This run uses the ASAP7 PDK with modified .lib files. The gates' delay, capacitance and power values were changed, so the results differ from those of the original ASAP7. The other PDK files (.lef, .gds, wire RC) are unchanged.

**config.mk**
```make
export PLATFORM = asap7
export DESIGN_NAME = jtag_ir_param_flat
export DESIGN_NICKNAME = d
export VERILOG_FILES = /design/src/rtl/jtag_pkg.sv /design/src/rtl/jtag_ir_param_if.sv /design/src/rtl/jtag_ir_decode.sv /design/src/rtl/jtag_ir_param.sv /design/src/flat_wrapper.sv
export SDC_FILE = /design/constraint.sdc
export NUM_CORES = 1
export LEC_CHECK = 0
export BC_NLDM_LIB_FILES = /design/modified/asap7sc7p5t_AO_RVT_FF_nldm_211120.lib /design/modified/asap7sc7p5t_INVBUF_RVT_FF_nldm_220122.lib /design/modified/asap7sc7p5t_OA_RVT_FF_nldm_211120.lib /design/modified/asap7sc7p5t_SIMPLE_RVT_FF_nldm_211120.lib /design/modified/asap7sc7p5t_SEQ_RVT_FF_nldm_220123.lib
export BUFFER_PORTS_ARGS = -buffer_cell BUFx2_ASAP7_75t_R
export CORE_MARGIN = 2.5
export CORE_UTILIZATION = 54
export CORNER = BC
export CTS_BUF_LIST = BUFx4_ASAP7_75t_R BUFx8_ASAP7_75t_R BUFx16f_ASAP7_75t_R
export DETAILED_ROUTE_END_ITERATION = 10
export GPL_TIMING_DRIVEN = 0
export PLACE_DENSITY_LB_ADDON = 0.2
export SLEW_MARGIN = 25
export SYNTH_ARGS = -nofsm -noshare
export SYNTH_HDL_FRONTEND = slang
export SYNTH_HIERARCHICAL = 1
export SYNTH_MINIMUM_KEEP_SIZE = 0
export SYNTH_SLANG_ARGS = --single-unit
```
**constraint.sdc**
```tcl
# times in ps, capacitances in fF
create_clock -name clkIR -period 200 [get_ports clkIR]
set_input_delay 40 -clock clkIR [delete_from_list [all_inputs] [get_ports clkIR]]
set_output_delay 40 -clock clkIR [all_outputs]
set_load 2 [all_outputs]
```
**src/rtl/jtag_pkg.sv**
```systemverilog
// Shared JTAG definitions: default IR opcodes, the default opcode table and the
// table indices used by the instruction register.
package jtag_pkg;
    localparam int DEF_IR_W    = 4;
    localparam int DEF_N_INSTR = 6;

    localparam logic [3:0] BYPASS         = 4'b1111;
    localparam logic [3:0] IDCODE         = 4'b0001;
    localparam logic [3:0] SAMPLE_PRELOAD = 4'b0010;
    localparam logic [3:0] EXTEST         = 4'b0000;
    localparam logic [3:0] INTEST         = 4'b0110;
    localparam logic [3:0] PROGRAM        = 4'b0101;

    localparam int IDX_BYPASS         = 0;
    localparam int IDX_IDCODE         = 1;
    localparam int IDX_SAMPLE_PRELOAD = 2;
    localparam int IDX_EXTEST         = 3;
    localparam int IDX_INTEST         = 4;
    localparam int IDX_PROGRAM        = 5;

    // Entry k lives at bits [k*IR_W +: IR_W], so index 0 is the rightmost field.
    localparam logic [DEF_N_INSTR*DEF_IR_W-1:0] DEF_OPCODES =
        {PROGRAM, INTEST, EXTEST, SAMPLE_PRELOAD, IDCODE, BYPASS};

    localparam int DEF_BYPASS_IDX = IDX_BYPASS;
    localparam int DEF_RESET_IDX  = IDX_IDCODE;
endpackage

```
**src/rtl/jtag_ir_param_if.sv**
```systemverilog
// TAP-controller <-> instruction-register signal bundle.
interface jtag_ir_param_if
    import jtag_pkg::*;
#(
    parameter int IR_W    = DEF_IR_W,
    parameter int N_INSTR = DEF_N_INSTR
);
    logic               capIR;
    logic               shIR;
    logic               upIR;
    logic               tdi;
    logic [IR_W-1:0]    piData;
    logic               tdo_mux;
    logic               tdo_en;
    logic [IR_W-1:0]    instr_code;
    logic [N_INSTR-1:0] instrB;
    logic               ir_err;

    modport master (
        output capIR, shIR, upIR, tdi, piData,
        input  tdo_mux, tdo_en, instr_code, instrB, ir_err
    );

    modport slave (
        input  capIR, shIR, upIR, tdi, piData,
        output tdo_mux, tdo_en, instr_code, instrB, ir_err
    );
endinterface

```
**src/rtl/jtag_ir_decode.sv**
```systemverilog
// Opcode to one-hot priority matcher; lowest matching table index wins,
// unmatched opcodes select BYPASS.
module jtag_ir_decode
    import jtag_pkg::*;
#(
    parameter int                        IR_W       = DEF_IR_W,
    parameter int                        N_INSTR    = DEF_N_INSTR,
    parameter logic [N_INSTR*IR_W-1:0]   OPCODES    = DEF_OPCODES,
    parameter int                        BYPASS_IDX = DEF_BYPASS_IDX
) (
    input  logic [IR_W-1:0]    code,
    output logic [N_INSTR-1:0] onehot
);
    logic [N_INSTR-1:0] hit;

    always_comb begin
        hit = '0;
        // Scan downwards so the lowest matching index is written last.
        for (int k = N_INSTR - 1; k >= 0; k--) begin
            if (OPCODES[k*IR_W +: IR_W] == code)
                hit = N_INSTR'(1) << k;
        end
        onehot = (hit != '0) ? hit : (N_INSTR'(1) << BYPASS_IDX);
    end
endmodule

```
**src/rtl/jtag_ir_param.sv**
```systemverilog
// JTAG instruction register: capture/shift on posedge clkIR, update and TDO
// on negedge, with a short-shift guard that suppresses the update.
module jtag_ir_param
    import jtag_pkg::*;
#(
    parameter int                      IR_W       = DEF_IR_W,
    parameter int                      N_INSTR    = DEF_N_INSTR,
    parameter logic [N_INSTR*IR_W-1:0] OPCODES    = DEF_OPCODES,
    parameter int                      BYPASS_IDX = DEF_BYPASS_IDX,
    parameter int                      RESET_IDX  = DEF_RESET_IDX
) (
    input  logic            clkIR,
    input  logic            reset,
    jtag_ir_param_if.slave  bus
);
    localparam int                 CW         = $clog2(IR_W + 1);
    localparam logic [CW-1:0]      CNT_MAX    = CW'(IR_W);
    localparam logic [IR_W-1:0]    RST_CODE   = OPCODES[RESET_IDX*IR_W +: IR_W];
    localparam logic [N_INSTR-1:0] RST_ONEHOT = N_INSTR'(1) << RESET_IDX;

    logic [IR_W-1:0]    sr_d, sr_q;
    logic [CW-1:0]      cnt_d, cnt_q;
    logic               tdo_mux_d, tdo_mux_q;
    logic               tdo_en_d, tdo_en_q;
    logic [IR_W-1:0]    instr_code_d, instr_code_q;
    logic [N_INSTR-1:0] instr_b_d, instr_b_q;
    logic               ir_err_d, ir_err_q;
    logic [N_INSTR-1:0] dec_onehot;

    jtag_ir_decode #(
        .IR_W       (IR_W),
        .N_INSTR    (N_INSTR),
        .OPCODES    (OPCODES),
        .BYPASS_IDX (BYPASS_IDX)
    ) u_decode (
        .code   (sr_q),
        .onehot (dec_onehot)
    );

    always_comb begin
        sr_d  = sr_q;
        cnt_d = cnt_q;
        if (!reset) begin
            sr_d  = '0;
            cnt_d = '0;
        end else if (bus.capIR) begin
            sr_d       = bus.piData;
            sr_d[1:0]  = 2'b01;
            cnt_d      = '0;
        end else if (bus.shIR) begin
            sr_d = {bus.tdi, sr_q[IR_W-1:1]};
            if (cnt_q != CNT_MAX)
                cnt_d = cnt_q + CW'(1);
        end
    end

    always_ff @(posedge clkIR) begin
        sr_q  <= sr_d;
        cnt_q <= cnt_d;
    end

    // Update sees the count left by the preceding posedge, so a capture in the
    // same cycle (cnt = 0) always counts as a short shift.
    always_comb begin
        tdo_mux_d    = sr_q[0];
        tdo_en_d     = bus.shIR;
        instr_code_d = instr_code_q;
        instr_b_d    = instr_b_q;
        ir_err_d     = ir_err_q;
        if (!reset) begin
            tdo_mux_d    = 1'b0;
            tdo_en_d     = 1'b0;
            instr_code_d = RST_CODE;
            instr_b_d    = RST_ONEHOT;
            ir_err_d     = 1'b0;
        end else if (bus.upIR) begin
            if (cnt_q == CNT_MAX) begin
                instr_code_d = sr_q;
                instr_b_d    = dec_onehot;
                ir_err_d     = 1'b0;
            end else begin
                ir_err_d     = 1'b1;
            end
        end
    end

    always_ff @(negedge clkIR) begin
        tdo_mux_q    <= tdo_mux_d;
        tdo_en_q     <= tdo_en_d;
        instr_code_q <= instr_code_d;
        instr_b_q    <= instr_b_d;
        ir_err_q     <= ir_err_d;
    end

    assign bus.tdo_mux    = tdo_mux_q;
    assign bus.tdo_en     = tdo_en_q;
    assign bus.instr_code = instr_code_q;
    assign bus.instrB     = instr_b_q;
    assign bus.ir_err     = ir_err_q;
endmodule

```
**src/flat_wrapper.sv**
```systemverilog
// flat-port wrapper written by rule: the top's interface ports become plain ports
module jtag_ir_param_flat import jtag_pkg::*;
#(
    parameter int                      IR_W       = DEF_IR_W,
    parameter int                      N_INSTR    = DEF_N_INSTR,
    parameter logic [N_INSTR*IR_W-1:0] OPCODES    = DEF_OPCODES,
    parameter int                      BYPASS_IDX = DEF_BYPASS_IDX,
    parameter int                      RESET_IDX  = DEF_RESET_IDX
)
  (clkIR, reset, bus_capIR, bus_shIR, bus_upIR, bus_tdi, bus_piData, bus_tdo_mux, bus_tdo_en, bus_instr_code, bus_instrB, bus_ir_err);
  jtag_ir_param_if #(.IR_W(IR_W), .N_INSTR(N_INSTR)) bus_i ();
  input  logic clkIR;
  input  logic reset;
  input wire logic [$bits(bus_i.capIR)-1:0] bus_capIR;
  input wire logic [$bits(bus_i.shIR)-1:0] bus_shIR;
  input wire logic [$bits(bus_i.upIR)-1:0] bus_upIR;
  input wire logic [$bits(bus_i.tdi)-1:0] bus_tdi;
  input wire logic [$bits(bus_i.piData)-1:0] bus_piData;
  output wire logic [$bits(bus_i.tdo_mux)-1:0] bus_tdo_mux;
  output wire logic [$bits(bus_i.tdo_en)-1:0] bus_tdo_en;
  output wire logic [$bits(bus_i.instr_code)-1:0] bus_instr_code;
  output wire logic [$bits(bus_i.instrB)-1:0] bus_instrB;
  output wire logic [$bits(bus_i.ir_err)-1:0] bus_ir_err;
  assign bus_i.capIR = bus_capIR;
  assign bus_i.shIR = bus_shIR;
  assign bus_i.upIR = bus_upIR;
  assign bus_i.tdi = bus_tdi;
  assign bus_i.piData = bus_piData;
  assign bus_tdo_mux = bus_i.tdo_mux;
  assign bus_tdo_en = bus_i.tdo_en;
  assign bus_instr_code = bus_i.instr_code;
  assign bus_instrB = bus_i.instrB;
  assign bus_ir_err = bus_i.ir_err;
  jtag_ir_param #(.IR_W(IR_W), .N_INSTR(N_INSTR), .OPCODES(OPCODES), .BYPASS_IDX(BYPASS_IDX), .RESET_IDX(RESET_IDX)) u_core (.clkIR(clkIR), .reset(reset), .bus(bus_i));
endmodule
```
**asap7_excerpts/config.mk**
```make
# Some lines of asap7/config.mk
# The design's config.mk overrides what is set with ?=.
export DONT_USE_CELLS          = *x1p*_ASAP7* *xp*_ASAP7*
export DONT_USE_CELLS          += SDF* ICG*
export IO_PLACER_H             ?= M4
export IO_PLACER_V             ?= M5
export PLACE_DENSITY ?= 0.60
export MIN_ROUTING_LAYER       ?= M2
export MIN_CLK_ROUTING_LAYER   ?= M4
export MAX_ROUTING_LAYER       ?= M7
```
**asap7_excerpts/tech.lef**
```lef
# Some lines of asap7/lef/asap7_tech_1x_201209.lef
LAYER M2
  TYPE ROUTING ;
  DIRECTION HORIZONTAL ;
  WIDTH 0.018 ;
  PITCH 0.045 0.036 ;
END M2
LAYER M3
  TYPE ROUTING ;
  DIRECTION VERTICAL ;
  PITCH 0.036 ;
  WIDTH 0.018 ;
END M3
LAYER M4
  TYPE ROUTING ;
  DIRECTION HORIZONTAL ;
  PITCH 0.048 ;
  WIDTH 0.024 ;
END M4
LAYER M5
  TYPE ROUTING ;
  DIRECTION VERTICAL ;
  PITCH 0.048 ;
  WIDTH 0.024 ;
END M5
LAYER M6
  TYPE ROUTING ;
  DIRECTION HORIZONTAL ;
  PITCH 0.064 ;
  WIDTH 0.032 ;
END M6
LAYER M7
  TYPE ROUTING ;
  DIRECTION VERTICAL ;
  PITCH 0.064 ;
  WIDTH 0.032 ;
  TYPE ROUTING ;
  DIRECTION VERTICAL ;
END M7
# Some lines of asap7/lef/asap7sc7p5t_28_R_1x_220121a.lef
SITE asap7sc7p5t
  CLASS CORE ;
  SIZE 0.054 BY 0.270 ;
END asap7sc7p5t
```
**asap7_excerpts/setRC.tcl**
```tcl
# Some lines of asap7/setRC.tcl
# kohm/um and fF/um, for estimates until the routed wires are extracted.
set_layer_rc -layer M2 -resistance 4.62311E-02 -capacitance 1.84542E-01
set_layer_rc -layer M3 -resistance 3.63251E-02 -capacitance 1.53955E-01
set_layer_rc -layer M4 -resistance 2.03083E-02 -capacitance 1.89434E-01
set_layer_rc -layer M5 -resistance 1.93005E-02 -capacitance 1.71593E-01
set_layer_rc -layer M6 -resistance 1.18619E-02 -capacitance 1.76146E-01
set_layer_rc -layer M7 -resistance 1.25311E-02 -capacitance 1.47030E-01
set_wire_rc -signal -resistance 3.23151E-02 -capacitance 1.73323E-01
set_wire_rc -clock -resistance 5.13971E-02 -capacitance 1.44549E-01
```
**asap7_excerpts/modified/cells.lib**
```liberty
/* modified .lib (not the original values) */
/* An excerpt, not the whole library; the values are the modified ones that the flow read. Cells:
   for some kinds of gate, the type with the most total area after synthesis of run 1. The tables
   are samples, cut to their first index points. Units and nominal conditions, the same in each
   file, are given once. Other cells, attributes and tables are omitted. */
/* /design/modified/asap7sc7p5t_AO_RVT_FF_nldm_211120.lib (modified) */
library (asap7sc7p5t_AO_RVT_FF_nldm_211120) {
  delay_model : table_lookup;
  capacitive_load_unit (1,ff);
  leakage_power_unit : "1pW";
  time_unit : "1ps";
  voltage_unit : "1V";
  nom_voltage : 0.77;
  lu_table_template (delay_template_7x7_x1) {
    variable_1 : input_net_transition;
    variable_2 : total_output_net_capacitance;
  }
  cell (AO21x1_ASAP7_75t_R) {
    area : 0.08748;
    leakage_power () {
      value : 43.468;
    }
    pin (Y) {
      direction : output;
      function : "(A1 * A2) + (B)";
      max_capacitance : 46.08;
      timing () {
        related_pin : "A1";
        timing_sense : positive_unate;
        timing_type : combinational;
        cell_rise (delay_template_7x7_x1) {
          index_1 ("5, 10");
          index_2 ("0.72, 1.44");
          values ( \
            "12.6747, 15.0129", \
            "13.5772, 15.9192" \
          );
        }
      }
    }
    pin (A1) {
      direction : input;
      capacitance : 0.638608;
    }
    pin (A2) {
      direction : input;
      capacitance : 0.653198;
    }
    pin (B) {
      direction : input;
      capacitance : 0.653497;
    }
  }
}
/* /design/modified/asap7sc7p5t_INVBUF_RVT_FF_nldm_220122.lib (modified) */
library (asap7sc7p5t_INVBUF_RVT_FF_nldm_211120) {
  lu_table_template (delay_template_7x7_x1) {
    variable_1 : input_net_transition;
    variable_2 : total_output_net_capacitance;
  }
  power_lut_template (power_template_7x7_x1) {
    variable_1 : input_transition_time;
    variable_2 : total_output_net_capacitance;
  }
  cell (BUFx6f_ASAP7_75t_R) {
    area : 0.1458;
    leakage_power () {
      value : 180.042;
    }
    pin (Y) {
      direction : output;
      function : "A";
      max_capacitance : 184.32;
      timing () {
        related_pin : "A";
        timing_sense : positive_unate;
        timing_type : combinational;
        cell_rise (delay_template_7x7_x1) {
          index_1 ("5, 10, 20");
          index_2 ("2.88, 5.76, 11.52");
          values ( \
            "9.16727, 10.5602, 12.969", \
            "10.4593, 11.8451, 14.233", \
            "12.5381, 13.9401, 16.3383" \
          );
        }
      }
    }
    pin (A) {
      direction : input;
      capacitance : 1.23984;
    }
  }
  cell (INVx1_ASAP7_75t_R) {
    area : 0.04374;
    leakage_power () {
      value : 20.5482;
    }
    pin (Y) {
      direction : output;
      function : "!A";
      max_capacitance : 46.08;
      timing () {
        related_pin : "A";
        timing_sense : negative_unate;
        timing_type : combinational;
        cell_rise (delay_template_7x7_x1) {
          index_1 ("5, 10");
          index_2 ("0.72, 1.44");
          values ( \
            "3.7066, 5.11599", \
            "4.76141, 6.31614" \
          );
        }
      }
      internal_power () {
        related_pin : "A";
        rise_power (power_template_7x7_x1) {
          index_1 ("5, 10");
          index_2 ("0.72, 1.44");
          values ( \
            "0.13738, 0.141489", \
            "0.132274, 0.134746" \
          );
        }
      }
    }
    pin (A) {
      direction : input;
      capacitance : 0.711065;
    }
  }
}
/* /design/modified/asap7sc7p5t_OA_RVT_FF_nldm_211120.lib (modified) */
library (asap7sc7p5t_OA_RVT_FF_nldm_211120) {
  lu_table_template (delay_template_7x7_x1) {
    variable_1 : input_net_transition;
    variable_2 : total_output_net_capacitance;
  }
  power_lut_template (power_template_7x7_x1) {
    variable_1 : input_transition_time;
    variable_2 : total_output_net_capacitance;
  }
  cell (OA211x2_ASAP7_75t_R) {
    area : 0.11664;
    leakage_power () {
      value : 50.5402;
    }
    pin (Y) {
      direction : output;
      function : "(A1 * B * C) + (A2 * B * C)";
      max_capacitance : 92.16;
      timing () {
        related_pin : "A1";
        timing_sense : positive_unate;
        timing_type : combinational;
        cell_rise (delay_template_7x7_x1) {
          index_1 ("5, 10, 20");
          index_2 ("1.44, 2.88, 5.76");
          values ( \
            "21.4885, 24.6903, 29.9784", \
            "23.0644, 26.1599, 31.4735", \
            "26.0984, 29.2691, 34.5627" \
          );
        }
      }
      internal_power () {
        related_pin : "C";
        when : "(!A1 * A2 * B)";
        rise_power (power_template_7x7_x1) {
          index_1 ("5, 10");
          index_2 ("1.44, 2.88");
          values ( \
            "0.133029, 0.136507", \
            "0.131795, 0.135155" \
          );
        }
      }
    }
    pin (A1) {
      direction : input;
      capacitance : 0.687281;
    }
    pin (A2) {
      direction : input;
      capacitance : 0.724432;
    }
    pin (B) {
      direction : input;
      capacitance : 0.555012;
    }
    pin (C) {
      direction : input;
      capacitance : 0.568021;
    }
  }
}
/* /design/modified/asap7sc7p5t_SIMPLE_RVT_FF_nldm_211120.lib (modified) */
library (asap7sc7p5t_SIMPLE_RVT_FF_nldm_250407) {
  lu_table_template (delay_template_7x7) {
    variable_1 : input_net_transition;
    variable_2 : total_output_net_capacitance;
  }
  cell (AND3x1_ASAP7_75t_R) {
    area : 0.08748;
    cell_leakage_power : 27.7274;
    leakage_power () {
      value : 27.7274;
    }
    pin (Y) {
      direction : output;
      function : "(A * B * C)";
      max_capacitance : 46.08;
      timing () {
        related_pin : "A";
        timing_sense : positive_unate;
        timing_type : combinational;
        cell_rise (delay_template_7x7) {
          index_1 ("5, 10");
          index_2 ("0.72, 1.44, 2.88");
          values ( \
            "13.3086, 15.4715, 19.1649", \
            "14.3695, 16.5205, 20.2082" \
          );
        }
      }
    }
    pin (A) {
      direction : input;
      capacitance : 0.79052;
    }
    pin (B) {
      direction : input;
      capacitance : 0.741061;
    }
    pin (C) {
      direction : input;
      capacitance : 0.780955;
    }
  }
  cell (NAND2x1_ASAP7_75t_R) {
    area : 0.08748;
    cell_leakage_power : 57.688;
    leakage_power () {
      value : 57.688;
    }
    pin (Y) {
      direction : output;
      function : "(!A) + (!B)";
      max_capacitance : 46.08;
      timing () {
        related_pin : "A";
        timing_sense : negative_unate;
        timing_type : combinational;
        cell_rise (delay_template_7x7) {
          index_1 ("5, 10");
          index_2 ("0.72, 1.44, 2.88");
          values ( \
            "4.88561, 6.14704, 8.59906", \
            "5.91821, 7.18717, 9.65588" \
          );
        }
      }
    }
    pin (A) {
      direction : input;
      capacitance : 1.08977;
    }
    pin (B) {
      direction : input;
      capacitance : 1.09136;
    }
  }
  cell (NOR2x1_ASAP7_75t_R) {
    area : 0.08748;
    cell_leakage_power : 32.111;
    leakage_power () {
      value : 32.111;
    }
    pin (Y) {
      direction : output;
      function : "(!A * !B)";
      max_capacitance : 46.08;
      timing () {
        related_pin : "A";
        timing_sense : negative_unate;
        timing_type : combinational;
        cell_rise (delay_template_7x7) {
          index_1 ("5, 10");
          index_2 ("0.72, 1.44");
          values ( \
            "5.4229, 6.93272", \
            "6.39697, 7.95498" \
          );
        }
      }
    }
    pin (A) {
      direction : input;
      capacitance : 1.38359;
    }
    pin (B) {
      direction : input;
      capacitance : 1.40232;
    }
  }
  cell (OR4x1_ASAP7_75t_R) {
    area : 0.10206;
    cell_leakage_power : 36.1938;
    leakage_power () {
      value : 36.1938;
    }
    pin (Y) {
      direction : output;
      function : "(A) + (B) + (C) + (D)";
      max_capacitance : 46.08;
      timing () {
        related_pin : "A";
        timing_sense : positive_unate;
        timing_type : combinational;
        cell_rise (delay_template_7x7) {
          index_1 ("5, 10, 20");
          index_2 ("0.72, 1.44");
          values ( \
            "9.06219, 10.9333", \
            "10.357, 12.2304", \
            "12.1419, 14.0526" \
          );
        }
      }
    }
    pin (A) {
      direction : input;
      capacitance : 0.788316;
    }
    pin (B) {
      direction : input;
      capacitance : 0.736374;
    }
    pin (C) {
      direction : input;
      capacitance : 0.734801;
    }
    pin (D) {
      direction : input;
      capacitance : 0.756532;
    }
  }
}
/* /design/modified/asap7sc7p5t_SEQ_RVT_FF_nldm_220123.lib (modified) */
library (asap7sc7p5t_SEQ_RVT_FF_nldm_220123) {
  lu_table_template (delay_template_7x7) {
    variable_1 : input_net_transition;
    variable_2 : total_output_net_capacitance;
  }
  power_lut_template (passive_power_template_7x1) {
    variable_1 : input_transition_time;
  }
  cell (DFFLQNx1_ASAP7_75t_R) {
    area : 0.2916;
    leakage_power () {
      value : 70.8281;
    }
    pin (QN) {
      direction : output;
      function : "IQN";
      max_capacitance : 46.08;
      timing () {
        related_pin : "CLK";
        timing_sense : non_unate;
        timing_type : falling_edge;
        cell_rise (delay_template_7x7) {
          index_1 ("5, 10, 20");
          index_2 ("0.72, 1.44");
          values ( \
            "31.1542, 34.3177", \
            "32.6027, 35.7652", \
            "35.6701, 38.8298" \
          );
        }
      }
    }
    pin (CLK) {
      direction : input;
      capacitance : 0.49156;
      internal_power () {
        when : "(!D * !QN)";
        rise_power (passive_power_template_7x1) {
          index_1 ("5, 10");
          values ( \
            "0.335752, 0.332308" \
          );
        }
      }
    }
    pin (D) {
      direction : input;
      capacitance : 0.58338;
    }
    ff (IQN,IQNN) {
      clocked_on : "!CLK";
      next_state : "!D";
    }
  }
}
```
# results with the modified .lib
Yosys cells after proc, flatten, opt, wreduce, memory -nomap -nowiden --
Cells that the tools add are included.
Word-level totals: flip-flop bits (word level) 20, input bits 10, output and inout bits 13, logic and storage cells 33
Cells by class: $add $sub $neg 1, equal/unequal tests 7, multiplexer cells 10, bitwise gates (word level) 1, reduce and logical (&&, ||, !) cells 6
Operators with widths (count):
- $mux 6 | 7
- $eq 3x4->1 const A | 2
- $mux 4 | 2
- $reduce_bool 6->1 | 1
- $eq 1x4->1 const A | 1
- $eq 2x4->1 const A | 1
- $eq 4x4->1 const A | 1
- $logic_not 4->1 | 1
- $reduce_and 2->1 | 2
- $add 3x1->3 const B | 1
- $eq 3x3->1 const B | 1
- $ne 3x3->1 const B | 1
- $reduce_bool 2->1 | 1
- $reduce_or 2->1 | 1
- $mux 1 | 1
- $not 1->1 | 1

Longest topological paths before layout --
Gate-level depths: netlist of run 1.
depth in word-level cells 9, gate-level depth with buffers 6, mapped depth without buffers 5

Cells and area by module --
Netlist of run 1, hierarchy kept.
Modules (own cells, without submodules):
- jtag_ir_param | instances 1, cells an instance 101, area each 12.860 um^2, seq. area each 5.832 um^2
- jtag_ir_decode | instances 1, cells an instance 15, area each 1.327 um^2, seq. area each 0.000 um^2

Cells and area after synthesis of run 1, for the excerpt's cell types --
Instances and area:
- DFFLQNx1 | count 13, area 3.791 um^2
- OA211x2 | count 10, area 1.166 um^2
- INVx1 | count 24, area 1.050 um^2
- OR4x1 | count 10, area 1.021 um^2
- BUFx6f | count 4, area 0.583 um^2
- AND3x1 | count 5, area 0.437 um^2
- AO21x1 | count 5, area 0.437 um^2
- NOR2x1 | count 5, area 0.437 um^2
- NAND2x1 | count 4, area 0.350 um^2
- types not in the excerpt (14) | count 36, area 4.913 um^2
- all cells | count 116, area 14.186 um^2

# results with the modified .lib
==> run_results.csv, run 1 <==
group,metric,value,unit
status,status,"finished with violations",
status,violations,"negative setup slack",
synth,synthArstFlopShare,0,%
drt,via_count,1203,
setup_path,startpoint,"u_core/sr_q[1]",
clocking,h-tree-depth,1,
sta,max_slew_margin,90.5,%
setup_path,slowest_stage,"DFFHQNx1",
floorplan,io_pins,23,
placed_design,gp_congestion,0.469,
sta,whs,27.0,ps
sta,finalHoldViolCount,0,
setup_path,reg2reg_depth,6,
setup_path,cp_cell_sequence,"INVx1 > BUFx6f > AO21x1 > AO21x2 > OR4x1 > OA211x2",
synth,ys_warn_count,34,
final_layout,syn_to_final_growth,42.1,%
global_route,grt_pass1_wl,498,um
clocking,cts_sinks,20,
power_and_ir_drop,p_per_area,12000,nW/um^2
drt,dr.pass1.iters,4,
setup_path,path_delay_family,"compound AO/OA/AOI/OAI gates",
sta,clock_skew,1.85,ps
sta,setup_ws,-46.4,ps
power_and_ir_drop,leakage,8.81,nW
floorplan,die_w,10.1,um
drt,viasPerCell,5.90,
clocking,cts-root-buf,"BUFx4",
clocking,clkTransAtPathRegs,13,ps
floorplan,start_util,57.5,%
final_layout,final_nets,179,
global_route,grt_pass1_vias,1142,
synth,netlist_top_cells_count,"INVx1 (24), DFFLQNx1 (13), OA211x2 (10), OR4x1 (10)",
floorplan,row_count,18,
synth,synth.cell_area,14.2,um^2
drt,drt-initial-drc-count,25,
setup_path,path_buf_inv,2,
final_layout,multi_input_area,6.30,um^2
sta,finalMaxSlewViolations,0,
synth,ys_ff_latch,20,
synth,synth.most_common_cell,"INVx1",
min_path,min_from,"bus_capIR",
power_and_ir_drop,post-layout-total-power,0.243,mW
synth,synth_area_leaders,"DFFLQNx1 (27%), DFFHQNx1 (14%), OA211x2 (8.2%), INVx1 (7.4%), OR4x1 (7.2%)",
synth,synth_cell_types,23,
clocking,cts_buffers,3,
final_layout,n_fill_cell,121,
flow_run,cap_violations,0,
setup_path,critPathArrivalTime,172,ps
floorplan,dieArea,103,um^2
sta,setup_viol,24,
synth,synthCells,116,
clocking,insertion_delay,32,ps
setup_path,max_stage_delay,37,ps
final_layout,antenna_cells,0,
final_layout,drive_gt1_share,55.4,%
final_layout,final_area,20.2,um^2
placed_design,place_area,16.7,um^2
setup_path,cp-endpoint,"u_core/bus.instrB[0]",
final_layout,layout.area.seq,5.83,um^2
clocking,cts_hold_buffers,0,
global_route,grt_max_degree,12,
synth,synth.avg_cell_area,0.122,um^2
setup_path,worst_setup_path_end_kind,"flip-flop",
synth,ys_seq_area_share,41.1,%
setup_path,cp-start-kind,"flip-flop",
sta,worst_pin_slew,30.3,ps
setup_path,crit_type,"reg2reg",
setup_path,r2r-end,"u_core/bus.instrB[0]",
global_route,grt-ovfl-total,0,
drt,drc_errors,0,
synth,synthFlopType,"DFFLQNx1",
floorplan,dieHeight,10.1,um
setup_path,cp.required,126,ps
min_path,hold_path.class,"in2reg",
setup_path,crit_fanout,3,
min_path,hold_depth,2,
clocking,cts_max_path_buffers,2,
setup_path,crit_cells,6,
floorplan,core_area,24.7,um^2
synth,synth_fp_nets,126,
global_route,grt_use_total,3.77,%
drt,postRouteAntennaNets,0,
drt,post_drt_wl_per_cell,1.56,um
placed_design,port_buffers,19,
placed_design,pre_cts_ws,-50.7,ps
clocking,cts_tree,"done",
power_and_ir_drop,irDropWorstVdd,0.00676,V
setup_path,worstReg2RegStart,"u_core/sr_q[1]",
drt,wirelength,318,um
synth,synth_top_area_share,26.7,%
sta,rsz0062_at_grt,"yes",
placed_design,detailed_place_hpwl,203,um
setup_path,rrSetupSlack,-46,ps
synth,synth_top_area_cell,"DFFLQNx1",
[what timing repair did]
action	4_1_cts	5_1_grt
setup buffers	17	11
setup endpoints to repair	24	24
gates resized for setup	17	2
gates cloned	1	0
pin swaps	8	8
[routing by layer]
layer	track usage (%)	wire length (um)	up-vias
M2	7.42	111	627
M6	0	0	0
M4	1.96	31	15
M7	0	0	-
M3	7.42	160	71
M5	1.58	15	0
M1	-	-	490
[cells in the final DEF (no fill, tap or decap), drive strengths merged]
cell / netlist / final
OA211: 10 / 10
OA21: 7 / 7
OR4: 10 / 10
DFFLQN: 13 / 13
AO31: 1 / 1
AO21: 6 / 6
AND4: 3 / 3
OR5: 2 / 2
NOR2: 5 / 5
OAI21: 1 / 1
OR3: 1 / 1
DFFHQN: 7 / 7
BUF: 9 / 60
INV: 27 / 27
AND2: 4 / 4
NAND2: 5 / 6
AND3: 5 / 5
[worst register-to-register path: stages (launching register included)]
cell	delay, ps
DFFHQNx1	37
INVx1	8
BUFx6f	11
AO21x1	15
AO21x2	19
OR4x1	20
OA211x2	30
[flip-flops by register name (all words and copies together), names as in the netlist]
name and count:
u_core/sr_q 4, u_core/bus.ir_err 1, u_core/cnt_q 3, u_core/bus.instrB 6, u_core/bus.tdo_en 1, u_core/bus.instr_code 4
u_core/bus.tdo_mux 1
[stage by stage]
step	setup TNS, ps	std cells	utilization, %
after floorplan	-227	116	-
after global placement	-288	171	67.8
after detailed placement	-288	171	67.8
after CTS	-615	193	77.6
after global routing	-733	204	81.7
final	-665	204	81.7
[kinds of logic (layout without fill, tap and decap cells)]
logic type      Yosys count  after routing  share of synthesized area [%]
flops                    20             20                           41.1
buf+inv                  36             87                           15.5
simple gates             35             36                           23.8
compound gates           25             25                           19.5
[cell type report]
class | instances | area share (%)
multi-input combinational | 61 | 31.2
sequential | 20 | 28.9
timing repair buffer | 47 | 20.5
clock buffer | 4 | 2.39
inverter | 27 | 6.36
tap | 36 | 5.21
buffer | 9 | 5.35
[report_power, final]
| group | switching (mW) | internal, mW | total (mW) |
|---|---|---|---|
| clock network | 0.0446 | 0.0520 | 0.0967 |
| logic | 0.0278 | 0.0212 | 0.0491 |
| registers | 0.00185 | 0.0951 | 0.0970 |
[worst min-delay path by stage]
stage	end	slack [ps]
finish	u_core/sr_q[0]	27
global route	u_core/sr_q[0]	27
CTS	u_core/sr_q[0]	27
detailed placement	u_core/bus.ir_err	47
global placement	u_core/bus.ir_err	46
floorplan	u_core/sr_q[3]	48
No activity file was read; power rests on OpenSTA's default activity.
==> run 2: changes to the inputs <==
--- a/config.mk
+++ b/config.mk
@@ -8,7 +8,7 @@
 export BC_NLDM_LIB_FILES = /design/modified/asap7sc7p5t_AO_RVT_FF_nldm_211120.lib /design/modified/asap7sc7p5t_INVBUF_RVT_FF_nldm_220122.lib /design/modified/asap7sc7p5t_OA_RVT_FF_nldm_211120.lib /design/modified/asap7sc7p5t_SIMPLE_RVT_FF_nldm_211120.lib /design/modified/asap7sc7p5t_SEQ_RVT_FF_nldm_220123.lib
 export BUFFER_PORTS_ARGS = -buffer_cell BUFx2_ASAP7_75t_R
 export CORE_MARGIN = 2.5
-export CORE_UTILIZATION = 54
+export CORE_UTILIZATION = 53
 export CORNER = BC
 export CTS_BUF_LIST = BUFx4_ASAP7_75t_R BUFx8_ASAP7_75t_R BUFx16f_ASAP7_75t_R
 export DETAILED_ROUTE_END_ITERATION = 10
@@ -17,6 +17,4 @@
 export SLEW_MARGIN = 25
 export SYNTH_ARGS = -nofsm -noshare
 export SYNTH_HDL_FRONTEND = slang
-export SYNTH_HIERARCHICAL = 1
-export SYNTH_MINIMUM_KEEP_SIZE = 0
 export SYNTH_SLANG_ARGS = --single-unit
# results with the modified .lib
==> run 2 against run 1 <==
Net effect:
- sequential share of layout area rose by 1.4 points
- largest power group unchanged
- first-iteration DRC count is 16% lower
- via count is 17% lower
- global-route usage is 0.41 points lower
- flip-flop and latch count is the same
- sequential power about the same
- the flow still finishes with violations (negative setup slack)
- register-to-register slack better by 19 ps
- worst setup slack better by 17 ps
- largest cell class unchanged
- clock power barely moved
- clock-buffer cell count stayed put
- total power is 6.2% lower
- core utilization up 3.7 points
==> run_results.csv, run 2 <==
group,metric,value,unit
sta,final.setup.tns,-625,ps
drt,wl_m3,132,um
clocking,clkTransAtPathRegs,14,ps
setup_path,cp.required,160,ps
power_and_ir_drop,irDropWorstVdd,0.00511,V
floorplan,dieHeight,9.96,um
global_route,m2_usage,6.32,%
global_route,m4_usage,1.72,%
final_layout,final_cells,190,
global_route,busiest_layer,"M3",
synth,synth_top_area_cell,"DFFLQNx1",
power_and_ir_drop,p_per_area,11800,nW/um^2
clocking,cts_tree,"done",
flow_run,cap_violations,0,
synth,ys_ff_latch,20,
clocking,insertion_delay,32,ps
synth,synth.cell_area,13.0,um^2
synth,synthCells,106,
power_and_ir_drop,sequentialPowerShare,42.6,%
power_and_ir_drop,netSwitchingPower,0.0666,mW
power_and_ir_drop,intPower,0.161,mW
drt,m4WireLength,26,um
synth,synth_fp_nets,116,
setup_path,crit_type,"reg2out",
drt,post_drt_wl_per_cell,1.42,um
drt,via_count,998,
final_layout,final_core_util,85.4,%
setup_path,worst_setup_path_end_kind,"primary output",
floorplan,row_count,17,
global_route,grt_max_degree,12,
sta,rsz0062_at_grt,"yes",
synth,synth_comb_area_leader,"simple AND/OR/NAND/NOR gates",
floorplan,io_pins,23,
clocking,cts_buffers,3,
floorplan,core_area,22.6,um^2
final_layout,final_common_cell,"BUFx3",
synth,synth_top_area_share,29.1,%
sta,clock_skew,2.25,ps
sta,setup_viol,24,
final_layout,largest_register_ffs,6,
placed_design,place_area,15.6,um^2
final_layout,drive_gt1_share,60.3,%
setup_path,cp-start-kind,"flip-flop",
floorplan,dieArea,99.1,um^2
synth,synthArstFlopShare,0,%
global_route,grt_pass1_wl,427,um
synth,synth_xor_area_share,1.23,%
final_layout,final_cell_mix,"BUFx3 (40), INVx1 (21), DFFLQNx1 (13)",
synth,synthSimpleGateAreaFrac,24.1,%
power_and_ir_drop,power_frac_clock,42.5,%
drt,dr.pass1.iters,2,
floorplan,start_util,57.7,%
sta,finalMaxSlewViolations,0,
final_layout,final_nets,167,
clocking,cts_max_path_buffers,2,
setup_path,critPathArrivalTime,190,ps
synth,synth_cell_types,19,
power_and_ir_drop,leakage,8.47,nW
global_route,grt_use_total,3.36,%
synth,netlist_top_cells_count,"INVx1 (22), DFFLQNx1 (13), AND2x2 (12)",
drt,drt-m2-wl,101,um
clocking,cts-root-buf,"BUFx4",
global_route,grt-ovfl-total,0,
global_route,grt_use_m3,6.82,%
clocking,h-tree-depth,1,
final_layout,syn_to_final_growth,47.9,%
placed_design,dp.cells,160,
placed_design,gp_congestion,0.502,
synth,ys_warn_count,1,
power_and_ir_drop,p_comb_share,15.0,%
sta,finalHoldViolCount,0,
sta,setup_ws,-29.6,ps
drt,viasPerCell,5.25,
min_path,hold_path.class,"in2reg",
clocking,cts_sinks,20,
synth,synthFlopType,"DFFLQNx1",
sta,worst_pin_slew,30.5,ps
synth,synth.avg_cell_area,0.123,um^2
power_and_ir_drop,swShare,29.2,%
power_and_ir_drop,post-layout-total-power,0.228,mW
final_layout,final_area,19.3,um^2
floorplan,die_w,9.96,um
sta,max_slew_margin,90.5,%
placed_design,port_buffers,20,
status,status,"finished with violations",
drt,drc_errors,0,
setup_path,crit_fanout,2,
drt,wirelength,269,um
final_layout,antenna_cells,0,
synth,synth_compound_gate_area_share,16.9,%
clocking,cts_hold_buffers,0,
drt,drt-initial-drc-count,21,
status,violations,"negative setup slack",
placed_design,detailed_place_hpwl,188,um
synth,ys_seq_area_share,44.8,%
synth,yosys.area_share.adder,0,%
synth,synth.most_common_cell,"INVx1",
synth,synth_area_leaders,"DFFLQNx1 (29%), DFFHQNx1 (16%), AND2x2 (8.1%), INVx1 (7.4%), OA211x2 (7.2%)",
global_route,grt_pass1_vias,953,
drt,postRouteAntennaNets,0,
run 2: changes by cell type after synthesis, sizes merged, moves of 3 or more:
cell,delta
OR4,-9
AND2,+8
AND3,-4
AND5,+4
INV,-4
NAND2,+3
run 2: power by group through the flow:
stage          logic (mW)  registers, mW  clock network [mW]
6_report           0.0340         0.0969              0.0967
4_1_cts            0.0331         0.0970              0.0970
2_1_floorplan      0.0211         0.0997                   0
3_3_place_gp       0.0284         0.0998                   0
5_1_grt            0.0356         0.0970               0.103
3_5_place_dp       0.0288         0.0999                   0
run 2: critical path, stage by stage, from the launching register on:
cell	delay (ps)
DFFLQNx1	40
INVx1	6
BUFx3	11
run 2: cell type report:
| class | count | area (um^2) |
|---|---|---|
| Inverter | 23 | 1.04 |
| Fill cell | 111 | 3.30 |
| Sequential cell | 20 | 5.85 |
| Multi-Input combinational cell | 56 | 6.31 |
| Tap cell | 34 | 0.991 |
| Clock buffer | 4 | 0.481 |
| Buffer | 7 | 0.671 |
| Timing Repair Buffer | 46 | 3.92 |
run 2: what timing repair did:
item,4_1_cts,5_1_grt
endpoints found under the setup margin,24,24
cloned,2,0
setup buffers,18,6
resized for setup,20,4
pin swaps,7,3
run 2: cell families after synthesis:
group                     count (synthesis)
buffers and inverters                    30
AOI/OAI and AO/OA                        21
DFF                                      20
xor gates and xnor gates                  1
and+or+nand+nor                          34
run 2: per-stage QoR:
step                hold WS, ps  setup WS, ps
finish                     26.7         -29.6
global route               26.3         -31.9
CTS                        26.8         -29.3
detailed placement         48.4         -37.4
global placement           48.7         -36.6
floorplan                  47.4         -27.7
run 2: layer usage:
| layer | part of all wire, % | up-vias |
|---|---|---|
| M1 | - | 438 |
| M2 | 38 | 514 |
| M3 | 49 | 37 |
| M4 | 9.7 | 9 |
| M5 | 3.3 | 0 |
| M6 | 0 | 0 |
| M7 | 0 | - |
run 2: path summary, 6_finish.rpt:
path,endpoint,cells after the start,slack (ps),start
min,u_core.sr_q[0],2,27,bus_capIR
min reg2reg,u_core.bus.instr_code[1],2,54,u_core.bus.instr_code[1]
max reg2reg,u_core.bus.instr_code[1],5,-28,u_core.cnt_q[2]
max,bus_instr_code[1],2,-30,u_core.bus.instr_code[1]
==> run 3: changes to the inputs <==
--- a/config.mk
+++ b/config.mk
@@ -6,12 +6,12 @@
 export NUM_CORES = 1
 export LEC_CHECK = 0
 export BC_NLDM_LIB_FILES = /design/modified/asap7sc7p5t_AO_RVT_FF_nldm_211120.lib /design/modified/asap7sc7p5t_INVBUF_RVT_FF_nldm_220122.lib /design/modified/asap7sc7p5t_OA_RVT_FF_nldm_211120.lib /design/modified/asap7sc7p5t_SIMPLE_RVT_FF_nldm_211120.lib /design/modified/asap7sc7p5t_SEQ_RVT_FF_nldm_220123.lib
-export BUFFER_PORTS_ARGS = -buffer_cell BUFx2_ASAP7_75t_R
 export CORE_MARGIN = 2.5
-export CORE_UTILIZATION = 53
+export CORE_UTILIZATION = 60
 export CORNER = BC
 export CTS_BUF_LIST = BUFx4_ASAP7_75t_R BUFx8_ASAP7_75t_R BUFx16f_ASAP7_75t_R
 export DETAILED_ROUTE_END_ITERATION = 10
+export DONT_BUFFER_PORTS = 1
 export GPL_TIMING_DRIVEN = 0
 export PLACE_DENSITY_LB_ADDON = 0.2
 export SLEW_MARGIN = 25
# results with the modified .lib
==> run 3 against run 2 <==
Net effect:
- the flow still finishes with violations (negative setup slack)
- die area is 5.9% lower
- sequential power about the same
- global-route usage is 0.069 points lower
- first-iteration DRC count shrank 33%
- clock skew down 0.75 ps
- total power decreased by 8.5%
- worst hold slack lost 12 ps
- critical path type is now reg2reg
- cell area is 16% lower
- worst setup slack better by 4.0 ps
- register-to-register slack improved by 2 ps
- core utilization down 4.1 points
==> run_results.csv, run 3 (synthesis results as in run 2) <==
group,metric,value,unit
placed_design,port_buffers,0,
clocking,clkTransAtPathRegs,13,ps
setup_path,cp_cell_sequence,"BUFx3 > AND4x1 > BUFx6f > NAND2x1 > OA211x2",
drt,post_drt_wl_per_cell,1.62,um
global_route,grt_max_degree,12,
floorplan,row_count,16,
drt,drc_errors,0,
setup_path,critPathArrivalTime,150,ps
final_layout,drive_gt1_share,48.4,%
floorplan,io_pins,23,
setup_path,cp.required,124,ps
setup_path,worst_setup_path_end_kind,"flip-flop",
final_layout,final_nets,135,
status,status,"finished with violations",
status,violations,"negative setup slack",
drt,wirelength,252,um
floorplan,die_w,9.66,um
floorplan,core_area,19.8,um^2
drt,via_count,892,
drt,dr.pass1.iters,2,
setup_path,crit_type,"reg2reg",
final_layout,final_core_util,81.3,%
sta,setup_ws,-25.6,ps
power_and_ir_drop,p_per_area,12900,nW/um^2
final_layout,largest_register_ffs,6,
sta,whs,14.3,ps
sta,worst_pin_slew,30.7,ps
final_layout,final_cell_mix,"INVx1 (22), BUFx3 (14), DFFLQNx1 (13)",
clocking,cts_sinks,20,
setup_path,max_stage_delay,37,ps
final_layout,syn_to_final_growth,23.7,%
global_route,grt_pass1_vias,791,
sta,max_slew_margin,90.4,%
global_route,grt_pass1_wl,380,um
clocking,cts-root-buf,"BUFx4",
min_path,hold_path.class,"in2reg",
sta,setup_viol,24,
drt,drt-initial-drc-count,14,
setup_path,cp-start-kind,"flip-flop",
drt,postRouteAntennaNets,0,
sta,clock_skew,1.50,ps
final_layout,final_common_cell,"INVx1",
sta,rsz0062_at_grt,"yes",
global_route,grt-ovfl-total,0,
setup_path,slowest_stage,"DFFHQNx1",
final_layout,antenna_cells,0,
floorplan,dieArea,93.3,um^2
placed_design,gp_congestion,0.476,
drt,viasPerCell,5.72,
power_and_ir_drop,irDropWorstVdd,0.00643,V
floorplan,start_util,65.7,%
setup_path,crit_fanout,5,
clocking,cts_hold_buffers,0,
placed_design,detailed_place_hpwl,175,um
power_and_ir_drop,leakage,6.19,nW
clocking,cts_tree,"done",
floorplan,dieHeight,9.66,um
clocking,h-tree-depth,1,
sta,finalHoldViolCount,0,
flow_run,cap_violations,0,
global_route,grt_use_total,3.29,%
clocking,cts_max_path_buffers,2,
clocking,insertion_delay,31,ps
clocking,cts_buffers,3,
sta,finalMaxSlewViolations,0,
[run 3: changes by cell type in the layout (fill, tap and decap cells not counted), sizes merged]
cell,before,now
BUF,57,25
[run 3: critical path, delay by kind of cell (launching register included)]
family          cells  cell delay [ps]
buf+inv             2               26
compound gates      1               28
simple gates        2               26
flops               1               37
[run 3: what timing repair did]
action,CTS,global route
hold endpoints to repair,0,0
resized for setup,1,2
setup buffers,10,3
endpoints found under the setup margin,24,24
cloned,0,1
pin swaps,1,4
[run 3: power breakdown]
part | switching, mW | leakage [nW] | internal, mW
combinational | 0.0171 | 4.46 | 0.00882
clock | 0.0427 | 0.210 | 0.0426
sequential | 0.00171 | 1.51 | 0.0952
[run 3: layer usage]
metal / up-vias / wire length [um] / track usage [%]
M2: 450 / 79 / 6.08
M5: 0 / 18 / 2.08
M4: 16 / 34 / 1.84
M7: - / 0 / 0
M1: 374 / - / -
M6: 0 / 0 / 0
M3: 52 / 120 / 6.18
[run 3: metrics by stage]
stage | setup TNS [ps] | setup WS, ps | instances | area [um^2] | power [mW]
2_1_floorplan | -231 | -27.7 | 106 | 13.2 | 0.121
3_5_place_dp | -287 | -32.9 | 138 | 14.1 | 0.123
5_1_grt | -553 | -27.5 | 156 | 16.1 | 0.215
4_1_cts | -489 | -25.1 | 152 | 15.4 | 0.208
3_3_place_gp | -283 | -32.4 | 138 | 14.1 | 0.123
6_report | -495 | -25.6 | 156 | 16.1 | 0.208
[run 3: area by class of cell]
type | count | area, um^2
timing repair buffer | 14 | 1.21
buffer | 7 | 0.671
tap | 32 | 0.933
fill | 94 | 3.72
inverter | 23 | 1.02
sequential | 20 | 5.85
multi-input combinational | 56 | 6.02
clock buffer | 4 | 0.408
[run 3: worst paths after layout]
path | from | to | slack (ps) | cells past startpoint
setup / recovery | u_core.cnt_q[1] | u_core.bus.instr_code[3] | -26 | 5
hold / removal | bus_capIR | u_core.sr_q[0] | 14 | 1
setup reg to reg | u_core.cnt_q[1] | u_core.bus.instr_code[3] | -26 | 5
hold reg to reg | u_core.bus.instrB[1] | u_core.bus.instrB[1] | 56 | 3
